--- src/rtl/alu_arb_if.sv ---
// Request/response bus between requesters and the shared-ALU arbiter.
// Decode fields and operands are packed per requester: slice i of each vector
// belongs to requester i.
interface alu_arb_if #(
    parameter int NREQ = 2,
    parameter int XLEN = 32
);
    logic [NREQ-1:0]      req_valid;
    logic [NREQ-1:0]      req_ready;
    logic [NREQ*5-1:0]    req_instr_type;
    logic [NREQ*3-1:0]    req_funct3;
    logic [NREQ*7-1:0]    req_funct7;
    logic [NREQ*XLEN-1:0] req_rrs1;
    logic [NREQ*XLEN-1:0] req_rrs2;
    logic [NREQ*XLEN-1:0] req_imm;
    logic [NREQ-1:0]      rsp_valid;
    logic [NREQ-1:0]      rsp_ready;
    logic [XLEN-1:0]      rsp_res;

    // arbiter side
    modport slave (
        input  req_valid, req_instr_type, req_funct3, req_funct7,
        input  req_rrs1, req_rrs2, req_imm, rsp_ready,
        output req_ready, rsp_valid, rsp_res
    );

    // requester side
    modport master (
        output req_valid, req_instr_type, req_funct3, req_funct7,
        output req_rrs1, req_rrs2, req_imm, rsp_ready,
        input  req_ready, rsp_valid, rsp_res
    );
endinterface

--- src/rtl/alu_arbiter.sv ---
// Round-robin arbiter sharing one combinational ALU between NREQ requesters.
// One operation in flight: IDLE (arbitrate) -> EXEC (ALU evaluates the op
// register) -> RESP (hold result until the owner takes it).
// Optional macro ALU_ARB_BYPASS_EN: re-arbitrate in the cycle the response
// handshake completes, going RESP -> EXEC directly (one op per 2 cycles).
module alu_arbiter #(
    parameter int NREQ = 2,
    parameter int XLEN = 32
) (
    input  logic            CLK,
    input  logic            RST,
    alu_arb_if.slave        bus,
    output logic [4:0]      alu_instr_type,
    output logic [2:0]      alu_funct3,
    output logic [6:0]      alu_funct7,
    output logic [XLEN-1:0] alu_rrs1,
    output logic [XLEN-1:0] alu_rrs2,
    output logic [XLEN-1:0] alu_imm,
    input  logic [XLEN-1:0] alu_res,
    output logic            busy
);
    localparam int PW = (NREQ > 1) ? $clog2(NREQ) : 1;

    typedef enum logic [1:0] {IDLE, EXEC, RESP} state_t;

    state_t          state_q, state_d;
    logic [PW-1:0]   rr_ptr_q, rr_ptr_d;
    logic [PW-1:0]   owner_q;
    logic [PW-1:0]   win, scan_p;
    int              scan_idx;
    logic            found, rsp_fire, arb_en, accept;

    logic [4:0]      type_q, sel_type;
    logic [2:0]      f3_q, sel_f3;
    logic [6:0]      f7_q, sel_f7;
    logic [XLEN-1:0] rrs1_q, rrs2_q, imm_q, res_q;
    logic [XLEN-1:0] sel_rrs1, sel_rrs2, sel_imm;

    // first valid requester starting from rr_ptr, wrapping mod NREQ
    always_comb begin
        found    = 1'b0;
        win      = '0;
        scan_idx = 0;
        scan_p   = '0;
        for (int k = 0; k < NREQ; k++) begin
            scan_idx = (int'(rr_ptr_q) + k) % NREQ;
            scan_p   = PW'(scan_idx);
            if (!found && bus.req_valid[scan_p]) begin
                found = 1'b1;
                win   = scan_p;
            end
        end
        rr_ptr_d = PW'((int'(win) + 1) % NREQ);
    end

    // winner's payload mux
    always_comb begin
        sel_type = '0;
        sel_f3   = '0;
        sel_f7   = '0;
        sel_rrs1 = '0;
        sel_rrs2 = '0;
        sel_imm  = '0;
        for (int i = 0; i < NREQ; i++) begin
            if (win == PW'(i)) begin
                sel_type = bus.req_instr_type[5*i +: 5];
                sel_f3   = bus.req_funct3[3*i +: 3];
                sel_f7   = bus.req_funct7[7*i +: 7];
                sel_rrs1 = bus.req_rrs1[XLEN*i +: XLEN];
                sel_rrs2 = bus.req_rrs2[XLEN*i +: XLEN];
                sel_imm  = bus.req_imm[XLEN*i +: XLEN];
            end
        end
    end

    assign rsp_fire = (state_q == RESP) && bus.rsp_ready[owner_q];

`ifdef ALU_ARB_BYPASS_EN
    assign arb_en = !RST && ((state_q == IDLE) || rsp_fire);
`else
    assign arb_en = !RST && (state_q == IDLE);
`endif

    assign accept = arb_en && found;

    // next state plus one-hot ready/valid strobes
    always_comb begin
        state_d       = state_q;
        bus.req_ready = '0;
        bus.rsp_valid = '0;
        if (accept) bus.req_ready[win] = 1'b1;
        case (state_q)
            IDLE: if (accept) state_d = EXEC;
            EXEC: state_d = RESP;
            RESP: begin
                bus.rsp_valid[owner_q] = 1'b1;
                if (rsp_fire) state_d = accept ? EXEC : IDLE;
            end
            default: state_d = IDLE;
        endcase
    end

    // state, pointer, op and result registers
    always_ff @(posedge CLK) begin
        if (RST) begin
            state_q  <= IDLE;
            rr_ptr_q <= '0;
            owner_q  <= '0;
            type_q   <= '0;
            f3_q     <= '0;
            f7_q     <= '0;
            rrs1_q   <= '0;
            rrs2_q   <= '0;
            imm_q    <= '0;
            res_q    <= '0;
        end else begin
            state_q <= state_d;
            if (accept) begin
                owner_q  <= win;
                rr_ptr_q <= rr_ptr_d;
                type_q   <= sel_type;
                f3_q     <= sel_f3;
                f7_q     <= sel_f7;
                rrs1_q   <= sel_rrs1;
                rrs2_q   <= sel_rrs2;
                imm_q    <= sel_imm;
            end
            if (state_q == EXEC) res_q <= alu_res;
        end
    end

    // ALU inputs come straight from the op register so they stay stable
    assign alu_instr_type = type_q;
    assign alu_funct3     = f3_q;
    assign alu_funct7     = f7_q;
    assign alu_rrs1       = rrs1_q;
    assign alu_rrs2       = rrs2_q;
    assign alu_imm        = imm_q;
    assign bus.rsp_res    = res_q;
    assign busy           = (state_q != IDLE);
endmodule

--- src/flat_wrapper.sv ---
// flat-port wrapper written by rule: the top's interface ports become plain ports
module alu_arbiter_flat 
#(
    parameter int NREQ = 2,
    parameter int XLEN = 32
)
  (CLK, RST, alu_instr_type, alu_funct3, alu_funct7, alu_rrs1, alu_rrs2, alu_imm, alu_res, busy, bus_req_valid, bus_req_instr_type, bus_req_funct3, bus_req_funct7, bus_req_rrs1, bus_req_rrs2, bus_req_imm, bus_rsp_ready, bus_req_ready, bus_rsp_valid, bus_rsp_res);
  alu_arb_if #(.NREQ(NREQ), .XLEN(XLEN)) bus_i ();
  input  logic CLK;
  input  logic RST;
  output logic [4:0] alu_instr_type;
  output logic [2:0] alu_funct3;
  output logic [6:0] alu_funct7;
  output logic [XLEN-1:0] alu_rrs1;
  output logic [XLEN-1:0] alu_rrs2;
  output logic [XLEN-1:0] alu_imm;
  input  logic [XLEN-1:0] alu_res;
  output logic busy;
  input wire logic [$bits(bus_i.req_valid)-1:0] bus_req_valid;
  input wire logic [$bits(bus_i.req_instr_type)-1:0] bus_req_instr_type;
  input wire logic [$bits(bus_i.req_funct3)-1:0] bus_req_funct3;
  input wire logic [$bits(bus_i.req_funct7)-1:0] bus_req_funct7;
  input wire logic [$bits(bus_i.req_rrs1)-1:0] bus_req_rrs1;
  input wire logic [$bits(bus_i.req_rrs2)-1:0] bus_req_rrs2;
  input wire logic [$bits(bus_i.req_imm)-1:0] bus_req_imm;
  input wire logic [$bits(bus_i.rsp_ready)-1:0] bus_rsp_ready;
  output wire logic [$bits(bus_i.req_ready)-1:0] bus_req_ready;
  output wire logic [$bits(bus_i.rsp_valid)-1:0] bus_rsp_valid;
  output wire logic [$bits(bus_i.rsp_res)-1:0] bus_rsp_res;
  assign bus_i.req_valid = bus_req_valid;
  assign bus_i.req_instr_type = bus_req_instr_type;
  assign bus_i.req_funct3 = bus_req_funct3;
  assign bus_i.req_funct7 = bus_req_funct7;
  assign bus_i.req_rrs1 = bus_req_rrs1;
  assign bus_i.req_rrs2 = bus_req_rrs2;
  assign bus_i.req_imm = bus_req_imm;
  assign bus_i.rsp_ready = bus_rsp_ready;
  assign bus_req_ready = bus_i.req_ready;
  assign bus_rsp_valid = bus_i.rsp_valid;
  assign bus_rsp_res = bus_i.rsp_res;
  alu_arbiter #(.NREQ(NREQ), .XLEN(XLEN)) u_core (.CLK(CLK), .RST(RST), .bus(bus_i), .alu_instr_type(alu_instr_type), .alu_funct3(alu_funct3), .alu_funct7(alu_funct7), .alu_rrs1(alu_rrs1), .alu_rrs2(alu_rrs2), .alu_imm(alu_imm), .alu_res(alu_res), .busy(busy));
endmodule
--- config.mk ---
export PLATFORM = ihp-sg13g2
export DESIGN_NAME = alu_arbiter_flat
export DESIGN_NICKNAME = d
export VERILOG_FILES = /design/src/rtl/alu_arb_if.sv /design/src/rtl/alu_arbiter.sv /design/src/flat_wrapper.sv
export SDC_FILE = /design/constraint.sdc
export NUM_CORES = 1
export LEC_CHECK = 0
export ABC_AREA = 1
export BUFFER_PORTS_ARGS = -buffer_cell sg13g2_buf_4
export CAP_MARGIN = 40
export CORE_MARGIN = 20
export CORE_UTILIZATION = 54
export CTS_BUF_LIST = sg13g2_buf_8
export CTS_CLUSTER_SIZE = 5
export DETAILED_ROUTE_END_ITERATION = 12
export GPL_TIMING_DRIVEN = 0
export PLACE_DENSITY = 0.92
export SYNTH_ARGS = -nofsm -noshare
export SYNTH_HDL_FRONTEND = slang
export SYNTH_SLANG_ARGS = --single-unit
--- constraint.sdc ---
create_clock -name CLK -period 1.7 [get_ports CLK]
set_input_delay 0.34 -clock CLK [delete_from_list [all_inputs] [get_ports CLK]]
set_output_delay 0.34 -clock CLK [all_outputs]
set_load 0.005 [all_outputs]
-- Word-level counts from Yosys, hierarchy flattened
Cells that the tools add are included.
- bits in registers: 147
- bits of input ports: 260
- equality and inequality tests: 4
- order comparisons: 6
- reduce and logical (&&, ||, !) cells: 11
- add/subtract/negate cells: 2
- multiplexer cells: 26
- operators with widths (operator ; number):
    32-bit 2-to-1 mux ; 3
    1-bit 2-to-1 mux ; 13
    1-bit by 2-bit < comparator with 1-bit output, second input constant ; 4
    2-bit 2-to-1 mux ; 4
    7-bit 2-to-1 mux ; 1
    1-bit logical AND ; 6
    2-bit case mux with 3 select lines ; 1
    5-bit 2-to-1 mux ; 1
    2-bit by 1-bit inequality test with 1-bit output, second input constant ; 2
    3-bit 2-to-1 mux ; 1
    1-bit adder, second input constant ; 2
    1-bit demux with 1-bit select ; 2
    2-bit by 1-bit == test with 1-bit output, second input constant ; 1
    2-bit == test, second input constant ; 1
    1-bit >= comparator, second input constant ; 2
    1-bit logical NOT ; 2
    2-bit logical NOT ; 1
    2-bit AND reduction ; 1
    2-bit nonzero test ; 1

-- Logic depth before layout (Yosys ltp)
Gate-level depths: netlist of the first run.
- word-level depth: 11
- gate-level depth with buffers: 10

-- Least setup slack after synthesis of the first run
OpenSTA, ideal clock, no wires.
- path kind: in2out
- start: input port RST
- end: output port bus_req_ready[1]
- cell stages on the path: 8
- data arrival time: 0.889 ns
- path slack: 0.471 ns
- path buffers: 3
- cell sequence: buf_4 -> inv_4 -> nand3_1 -> buf_8 -> inv_8 -> buf_16 -> nand2b_1 -> inv_1
- cells in the longest elaborated chain, start to end: 4
- ends and longest elaborated chain (item ; line ; RTL):
    from (decl) ; flat_wrapper.sv:10 ; input logic RST;
    1-bit logical NOT ; alu_arbiter.sv:81 ; assign arb_en = !RST && (state_q == IDLE);
    1-bit logical AND ; alu_arbiter.sv:81 ;
    1-bit logical AND ; alu_arbiter.sv:84 ; assign accept = arb_en && found;
    2-bit 2-to-1 mux ; alu_arbiter.sv:91 ; if (accept) bus.req_ready[win] = 1'b1;
    to (decl) ; flat_wrapper.sv:27 ; output wire logic [$bits(bus_i.req_ready)-1:0] bus_req_ready;
No other way between the ends.

-- Worst setup path in the final report of the first run
- start: register u_core.rr_ptr_q
- end: output port bus_req_ready[1]
- cells in the longest elaborated chain, start to end: 11
- elaborated cells on any way between the ends: 18
- classes of those cells: 1 x add/sub; 2 x order compare; 11 x mux; 4 x reduce/logical
- ends and longest elaborated chain (item ; line ; RTL):
    from (decl) ; alu_arbiter.sv:27 ; logic [PW-1:0] rr_ptr_q, rr_ptr_d;
    from (signal assigned) ; alu_arbiter.sv:120 ; rr_ptr_q <= rr_ptr_d;
    1-bit 2-to-1 mux (implied by the code) (2 in series) ; alu_arbiter.sv:48 ; if (!found && bus.req_valid[scan_p]) begin
    1-bit 2-to-1 mux ; alu_arbiter.sv:48 ;
    1-bit logical NOT ; alu_arbiter.sv:48 ;
    1-bit logical AND ; alu_arbiter.sv:48 ;
    1-bit 2-to-1 mux ; alu_arbiter.sv:48 ;
    1-bit by 2-bit < comparator with 1-bit output (implied by the code) or 1-bit >= comparator (tied branches) ; alu_arbiter.sv:91 ;
    1-bit logical AND (implied by the code) ; alu_arbiter.sv:91 ;
    1-bit 2-to-1 mux (implied by the code) ; alu_arbiter.sv:91 ;
    1-bit demux with 1-bit select ; alu_arbiter.sv:91 ;
    2-bit 2-to-1 mux * ; alu_arbiter.sv:91 ;
Mark *: on every way between the ends. The rest lies on a longest branch, timed or not. The select of a mux whose other input is x is not followed.

==> results of run 1 <==
## logic make-up after synthesis
family                 count (synthesis)  share of synthesized area (%)
other                                  1                         0.0477
and+or+nand+nor                      570                           30.0
AOI/OAI and AO/OA                    178                           12.8
DFF                                  147                           47.3
buffers and inverters                127                           9.88
## final cells by class
class                      instances  area, µm²  share of cell area, %
inverter                          41        243                   1.01
multi-input combinational        748       6530                   27.1
clock buffer                      49       1160                   4.79
buffer                            86       1270                   5.27
tie                              147       1070                   4.42
timing repair buffer             492       6590                   27.3
sequential                       147       7200                   29.8
clock inverter                    13       70.8                  0.293
## through the flow
stage | std cells | cell area, µm² | hold WS [ns] | setup TNS [ns]
floorplan | 1169 | 16300 | 0.283 | 0
global placement | 1574 | 22200 | 0.296 | 0
detailed placement | 1656 | 22800 | 0.298 | -11.63
CTS | 1719 | 24000 | 0.187 | 0
global route | 1723 | 24100 | 0.180 | 0
finish | 1723 | 24100 | 0.201 | 0
## sequential cells by signal (all words and copies together), names as in the netlist
signal and flops:
u_core.alu_imm 32, u_core.alu_rrs1 32, u_core.alu_rrs2 32, u_core.bus.rsp_res 32
u_core.alu_funct7 7, u_core.alu_instr_type 5, u_core.alu_funct3 3, u_core.state_q 2
u_core.owner_q 1, u_core.rr_ptr_q 1
## worst paths after layout
path,startpoint,endpoint,slack [ns],cells after the start
max,u_core.rr_ptr_q$_SDFFE_PP0P_,bus_req_ready[1],0.08,11
min,alu_res[30],u_core.bus.rsp_res[30]$_SDFFE_PP0P_,0.20,3
max reg2reg,u_core.rr_ptr_q$_SDFFE_PP0P_,u_core.alu_instr_type[2]$_SDFFE_PP0P_,0.18,11
min reg2reg,u_core.alu_funct3[0]$_SDFFE_PP0P_,u_core.alu_funct3[0]$_SDFFE_PP0P_,0.31,2
## cell usage in the layout (no fill, tap or decap), types with 37 or more instances in the layout
cell	instances
dfrbpq_1	147
nand2_1	386
buf_8	65
buf_1	99
buf_4	418
tiehi	147
a21oi_2	60
buf_2	37
nand2_2	63
a21oi_1	85
nand3_1	113
inv_1	51
## worst min-delay path: cells and delay by family
kind | cells | cell delay [ns]
AOI/OAI and AO/OA | 1 | 0.05
buffers and inverters | 2 | 0.09
## metal layers
layer | vias up | routed length (µm) | part of all wire [%]
Metal1 | 4667 | - | -
Metal2 | 4499 | 26300 | 50
Metal3 | 496 | 22800 | 43
Metal4 | 8 | 3340 | 6.4
Metal5 | - | 70 | 0.13
## power groups by stage
stage	clock [mW]	sequential, mW	combinational, mW
3_5_place_dp	0	5.13	1.67
6_report	3.32	5.10	1.75
2_1_floorplan	0	5.11	0.739
5_1_grt	3.47	5.12	1.87
4_1_cts	3.29	5.10	1.71
3_3_place_gp	0	5.12	1.54
## timing repair
action                     4_1_cts  5_1_grt
setup buffers                    1        4
pin swaps                        0        3
resized for setup               11        6
setup endpoints to repair       42        2
hold endpoints to repair         0        0
==> flow_metrics.py, run 1 <==
metrics = {
    "outcome": {
        "status": "complete, but fails checks",
        "violations": "max-fanout violations",
    },
    "drt": {
        "firstDrtPassIters": 4,
        "vias_per_cell": 5.61,
        "ant_nets": 0,
        "totalWireLength_um": 52500,
        "drc": 0,
        "dr.first_iter.drc_count": 648,
        "vias": 9670,
        "routedWlPerCell_um": 30.5,
    },
    "clock_tree": {
        "clk_pin_slew_ns": 0.03,
        "htree_levels": 5,
        "clk_latency_ns": 0.31,
        "cts_hold_buf": 0,
        "cts_buffers": 49,
        "clockBufferDepth": 3,
        "cts.sinks": 147,
        "cts-root-buf": "buf_8",
        "cts_tree": "done",
    },
    "global_route": {
        "busiest_layer": "Metal2",
        "gr-usage-metal2_pct": 40.3,
        "grt_pass1_vias": 9535,
        "metal3_usage_pct": 24.0,
        "antenna_found_initial": 0,
        "grt_overflow": 0,
        "grt_util_metal4_pct": 1.26,
        "grt_max_degree": 17,
        "grt_pass1_wl_um": 75200,
        "grtUsageTotal_pct": 15.9,
    },
    "power_and_ir_drop": {
        "ir_drop_uv": 7570,
        "power.switching_mw": 2.12,
        "powerDensity_mw_per_mm2": 421,
        "switching_share_pct": 20.9,
        "power_leakage_nw": 452,
        "p_total_mw": 10.2,
        "comb_power_share_pct": 17.2,
        "clockPowerShare_pct": 32.6,
        "internal-power_mw": 8.04,
        "seqPwrFrac_pct": 50.2,
    },
    "floorplanning": {
        "core_mm2": 0.0272,
        "tapcell.inserted": 0,
        "die_h_um": 208,
        "rows": 43,
        "die_w_um": 208,
        "initial_utilization_pct": 55.9,
        "io_pins": 408,
        "die_area_mm2": 0.0432,
    },
    "sta": {
        "drv_fanout": 1,
        "max_freq_mhz": 619,
        "period_share_pct": 95.1,
        "setup_ws_ns": 0.0832,
        "rsz0062_at_grt": "false",
        "worst_pin_slew_ns": 0.276,
        "slew_violations": 0,
        "fin_skew_ns": 0.00903,
        "slew_headroom_pct": 89.0,
        "hold_viol": 0,
        "setup_viol_count_final": 0,
        "post-route-min-period_ns": 1.62,
    },
    "yosys": {
        "ys_ff_latch": 147,
        "synth_top_area_share_pct": 47.3,
        "synth_area_leader_cell": "dfrbpq_1",
        "ys_top_cells_by_count": "nand2_1, dfrbpq_1, nand3_1, a21oi_1, nand2_2",
        "syn_area_mm2": 0.0152,
        "netlist_instances": 1023,
        "synthFlopType": "dfrbpq_1",
        "synth-seq-area-share_pct": 47.3,
        "ys_warn_count": 1,
        "yosys-top-cells-area": "dfrbpq_1, nand2_1, nand3_1",
        "synth_cell_types": 20,
        "post-synth-top-count-cell": "nand2_1",
        "syn_avg_cell_area_um2": 14.9,
    },
    "setup_path": {
        "crit_family": "buffers and inverters",
        "endpoint_kind": "output pin",
        "critPathBufInv": 8,
        "path_cells": "inv_1 > nand2_2 > nand2_2 > buf_8 > buf_8 > buf_16 > buf_8 > buf_8 > nand2b_2 > inv_2 > buf_8",
        "crit_path_start_kind": "flop",
        "cp.required_ns": 1.36,
        "worstPathArrival_ns": 1.28,
        "crit_path_frequent_cell": "buf_8",
        "worstPathMaxFanout": 8,
        "cpPeakStageDelay_ns": 0.18,
        "worst-setup-path-type": "flop to output pin",
        "crit_slowest_cell": "dfrbpq_1",
    },
    "layout": {
        "finalNetCount": 1972,
        "fillCellCount": 871,
        "drive_gt1_share_pct": 38.1,
        "diodes": 0,
        "post-route-util_pct": 88.6,
        "area_delta_synth_final_pct": 58.5,
    },
    "flow_run": {
        "maxCapViolCount": 0,
    },
    "placement": {
        "post-place-ws_ns": -0.331,
        "gp_congestion": 0.622,
        "dp_hpwl_um": 40900,
        "io_buffers": 405,
    },
    "hold_path": {
        "hp-class": "primary input to flop",
    },
}
(Power assumes the default switching activity.)
==> run 2: changes to the inputs <==
- ABC_AREA: 1 -> unset
- CORE_UTILIZATION: 54 -> 52
==> flow_metrics.py, run 2 <==
metrics = {
    "outcome": {
        "status": "complete, but fails checks",
        "violations": "max-fanout violations",
    },
    "sta": {
        "worst_pin_slew_ns": 0.257,
        "setup_viol_count_final": 0,
        "max_freq_mhz": 612,
        "post-route-min-period_ns": 1.63,
        "rsz0062_at_grt": "false",
        "fin_skew_ns": 0.0144,
        "hold_viol": 0,
        "slew_headroom_pct": 89.7,
        "drv_fanout": 1,
        "period_share_pct": 96.1,
        "slew_violations": 0,
        "fin_tns_setup_ns": 0,
    },
    "yosys": {
        "synth_area_leader_cell": "dfrbpq_1",
        "ys_ff_latch": 147,
        "syn_avg_cell_area_um2": 16.6,
        "synth_comb_area_leader": "compound AO/OA/AOI/OAI gates",
        "synth_cell_types": 19,
        "ys_top_cells_by_count": "nand2_1, dfrbpq_1, a21oi_1, inv_1, a221oi_1",
        "post-synth-top-count-cell": "nand2_1",
        "yosys-top-cells-area": "dfrbpq_1, a221oi_1, a21oi_1",
        "synth-simple-area-share_pct": 10.9,
        "synthFlopType": "dfrbpq_1",
        "synth_xor_area_share_pct": 0,
        "synth_top_area_share_pct": 54.8,
        "synthMuxAreaShare_pct": 0,
        "syn_area_mm2": 0.0131,
        "ys_warn_count": 1,
        "synth-seq-area-share_pct": 54.8,
        "netlist_instances": 790,
        "synth_compound_area_share_pct": 22.5,
    },
    "hold_path": {
        "min_to": "u_core.alu_rrs1[22]$_SDFFE_PP0P_",
        "min-delay-start": "bus_req_rrs1[22]",
        "holdPathStages": 3,
        "hp-class": "primary input to flop",
    },
    "setup_path": {
        "crit_slowest_cell": "or4_1",
        "cp.required_ns": 1.36,
        "r2r_end": "u_core.alu_rrs2[16]$_SDFFE_PP0P_",
        "crit_family": "buffers and inverters",
        "critPathBufInv": 6,
        "endpoint_kind": "output pin",
        "cpPeakStageDelay_ns": 0.24,
        "rr_startpoint": "u_core.state_q[1]$_SDFFE_PP0P_",
        "worstPathArrival_ns": 1.29,
        "path_cells": "or4_1 > buf_8 > buf_16 > buf_16 > buf_16 > buf_8 > nor2_2 > buf_8",
        "rrSetupSlack_ns": 0.14,
        "crit_path_start_kind": "flop",
        "worst-setup-path-type": "flop to output pin",
        "rr_worst_depth": 9,
        "crit_path_start": "u_core.state_q[1]$_SDFFE_PP0P_",
        "worstPathMaxFanout": 6,
    },
    "clock_tree": {
        "clk_latency_ns": 0.31,
        "cts_buffers": 49,
        "cts-root-buf": "buf_8",
        "clockBufferDepth": 3,
        "clk_pin_slew_ns": 0.03,
        "cts_tree": "done",
        "htree_levels": 5,
        "cts.sinks": 147,
    },
    "drt": {
        "drc": 0,
        "totalWireLength_um": 51200,
        "metal3_length_um": 20700,
        "vias": 8900,
        "ant_nets": 0,
        "routedWlPerCell_um": 34.6,
        "dr_wl_metal4_um": 5010,
        "highest_layer": "Metal5",
        "wl_metal2_um": 25600,
        "dr.first_iter.drc_count": 824,
        "firstDrtPassIters": 5,
        "vias_per_cell": 6.01,
    },
    "layout": {
        "fillCellCount": 674,
        "layout_common_cells": "buf_4, nand2_1, tiehi",
        "area_delta_synth_final_pct": 68.0,
        "post-route-util_pct": 89.9,
        "drive_gt1_share_pct": 34.9,
        "final_common_cell": "buf_4",
        "finalNetCount": 1731,
        "diodes": 0,
    },
    "floorplanning": {
        "initial_utilization_pct": 53.5,
        "rows": 41,
        "die_area_mm2": 0.0396,
        "die_w_um": 199,
        "die_h_um": 199,
        "tapcell.inserted": 0,
        "io_pins": 408,
        "core_mm2": 0.0245,
    },
    "placement": {
        "dp_hpwl_um": 38100,
        "gp_congestion": 0.631,
        "io_buffers": 406,
    },
    "global_route": {
        "grt_pass1_vias": 8772,
        "grt_max_degree": 17,
        "grt_overflow": 0,
        "grt_pass1_wl_um": 72800,
        "antenna_found_initial": 0,
        "grtUsageTotal_pct": 16.9,
    },
    "power_and_ir_drop": {
        "powerDensity_mw_per_mm2": 460,
        "power_leakage_nw": 408,
        "ir_drop_uv": 5290,
    },
    "flow_run": {
        "maxCapViolCount": 0,
    },
}
run 2: cell types whose count changed in the layout (fill, tap and decap cells not counted), moves of 60 or more:
| cell | delta |
|---|---|
| nand2_2 | -63 |
| nand2_1 | -210 |
| inv_1 | +76 |
| nand3_1 | -112 |
| a21oi_2 | -60 |
| a21oi_1 | +61 |
| a221oi_1 | +111 |
run 2: final cells by class:
class	instances	area, µm²	area share [%]
multi-input combinational	452	4390	19.9
timing repair buffer	485	6590	29.9
clock buffer	49	1160	5.24
inverter	114	621	2.81
tie	147	1070	4.83
sequential	147	7200	32.7
clock inverter	13	70.8	0.321
buffer	75	962	4.36
run 2: worst max path at each step:
stage	to	cells past startpoint
floorplan	bus_req_ready[0]	6
global placement	bus_req_ready[1]	8
detailed placement	bus_req_ready[1]	11
CTS	bus_req_ready[1]	9
global route	bus_req_ready[0]	8
finish	bus_req_ready[0]	8
run 2: where the power goes:
part | internal [mW] | total (mW) | switching [mW]
clock | 2.13 | 3.32 | 1.19
sequential | 5.07 | 5.19 | 0.122
combinational | 0.893 | 1.64 | 0.751
run 2: timing repair:
item	4_1_cts	5_1_grt
gates resized for setup	21	10
setup endpoints to repair	57	6
setup buffers	5	4
hold buffers	0	0
pin swaps	1	3
run 2: metal layers:
layer / vias to the layer above / global-route usage [%]
Metal1: 4070 / -
Metal2: 4214 / 44.3
Metal3: 610 / 23.6
Metal4: 6 / 2.52
Metal5: - / 0
run 2: kinds of logic after synthesis:
group / count (synthesis)
compound gates: 259
flops: 147
simple gates: 193
other cells: 1
buf+inv: 190
run 2: through the flow:
step,instance area [µm²],worst slack (ns),hold slack [ns],cells,power (mW)
final,22100,0.0662,0.209,1482,10.2
after global routing,22100,0.00683,0.185,1482,10.4
after CTS,22000,0.000360,0.189,1480,10.1
after detailed placement,20600,-0.394,0.293,1413,6.74
after global placement,20100,0.183,0.285,1342,6.62
after floorplan,14200,0.437,0.276,936,5.76
run 2: worst min-delay path, delay by kind of cell:
family          cells  cell delay [ns]
simple gates        1             0.03
compound gates      1             0.05
buf+inv             1             0.06
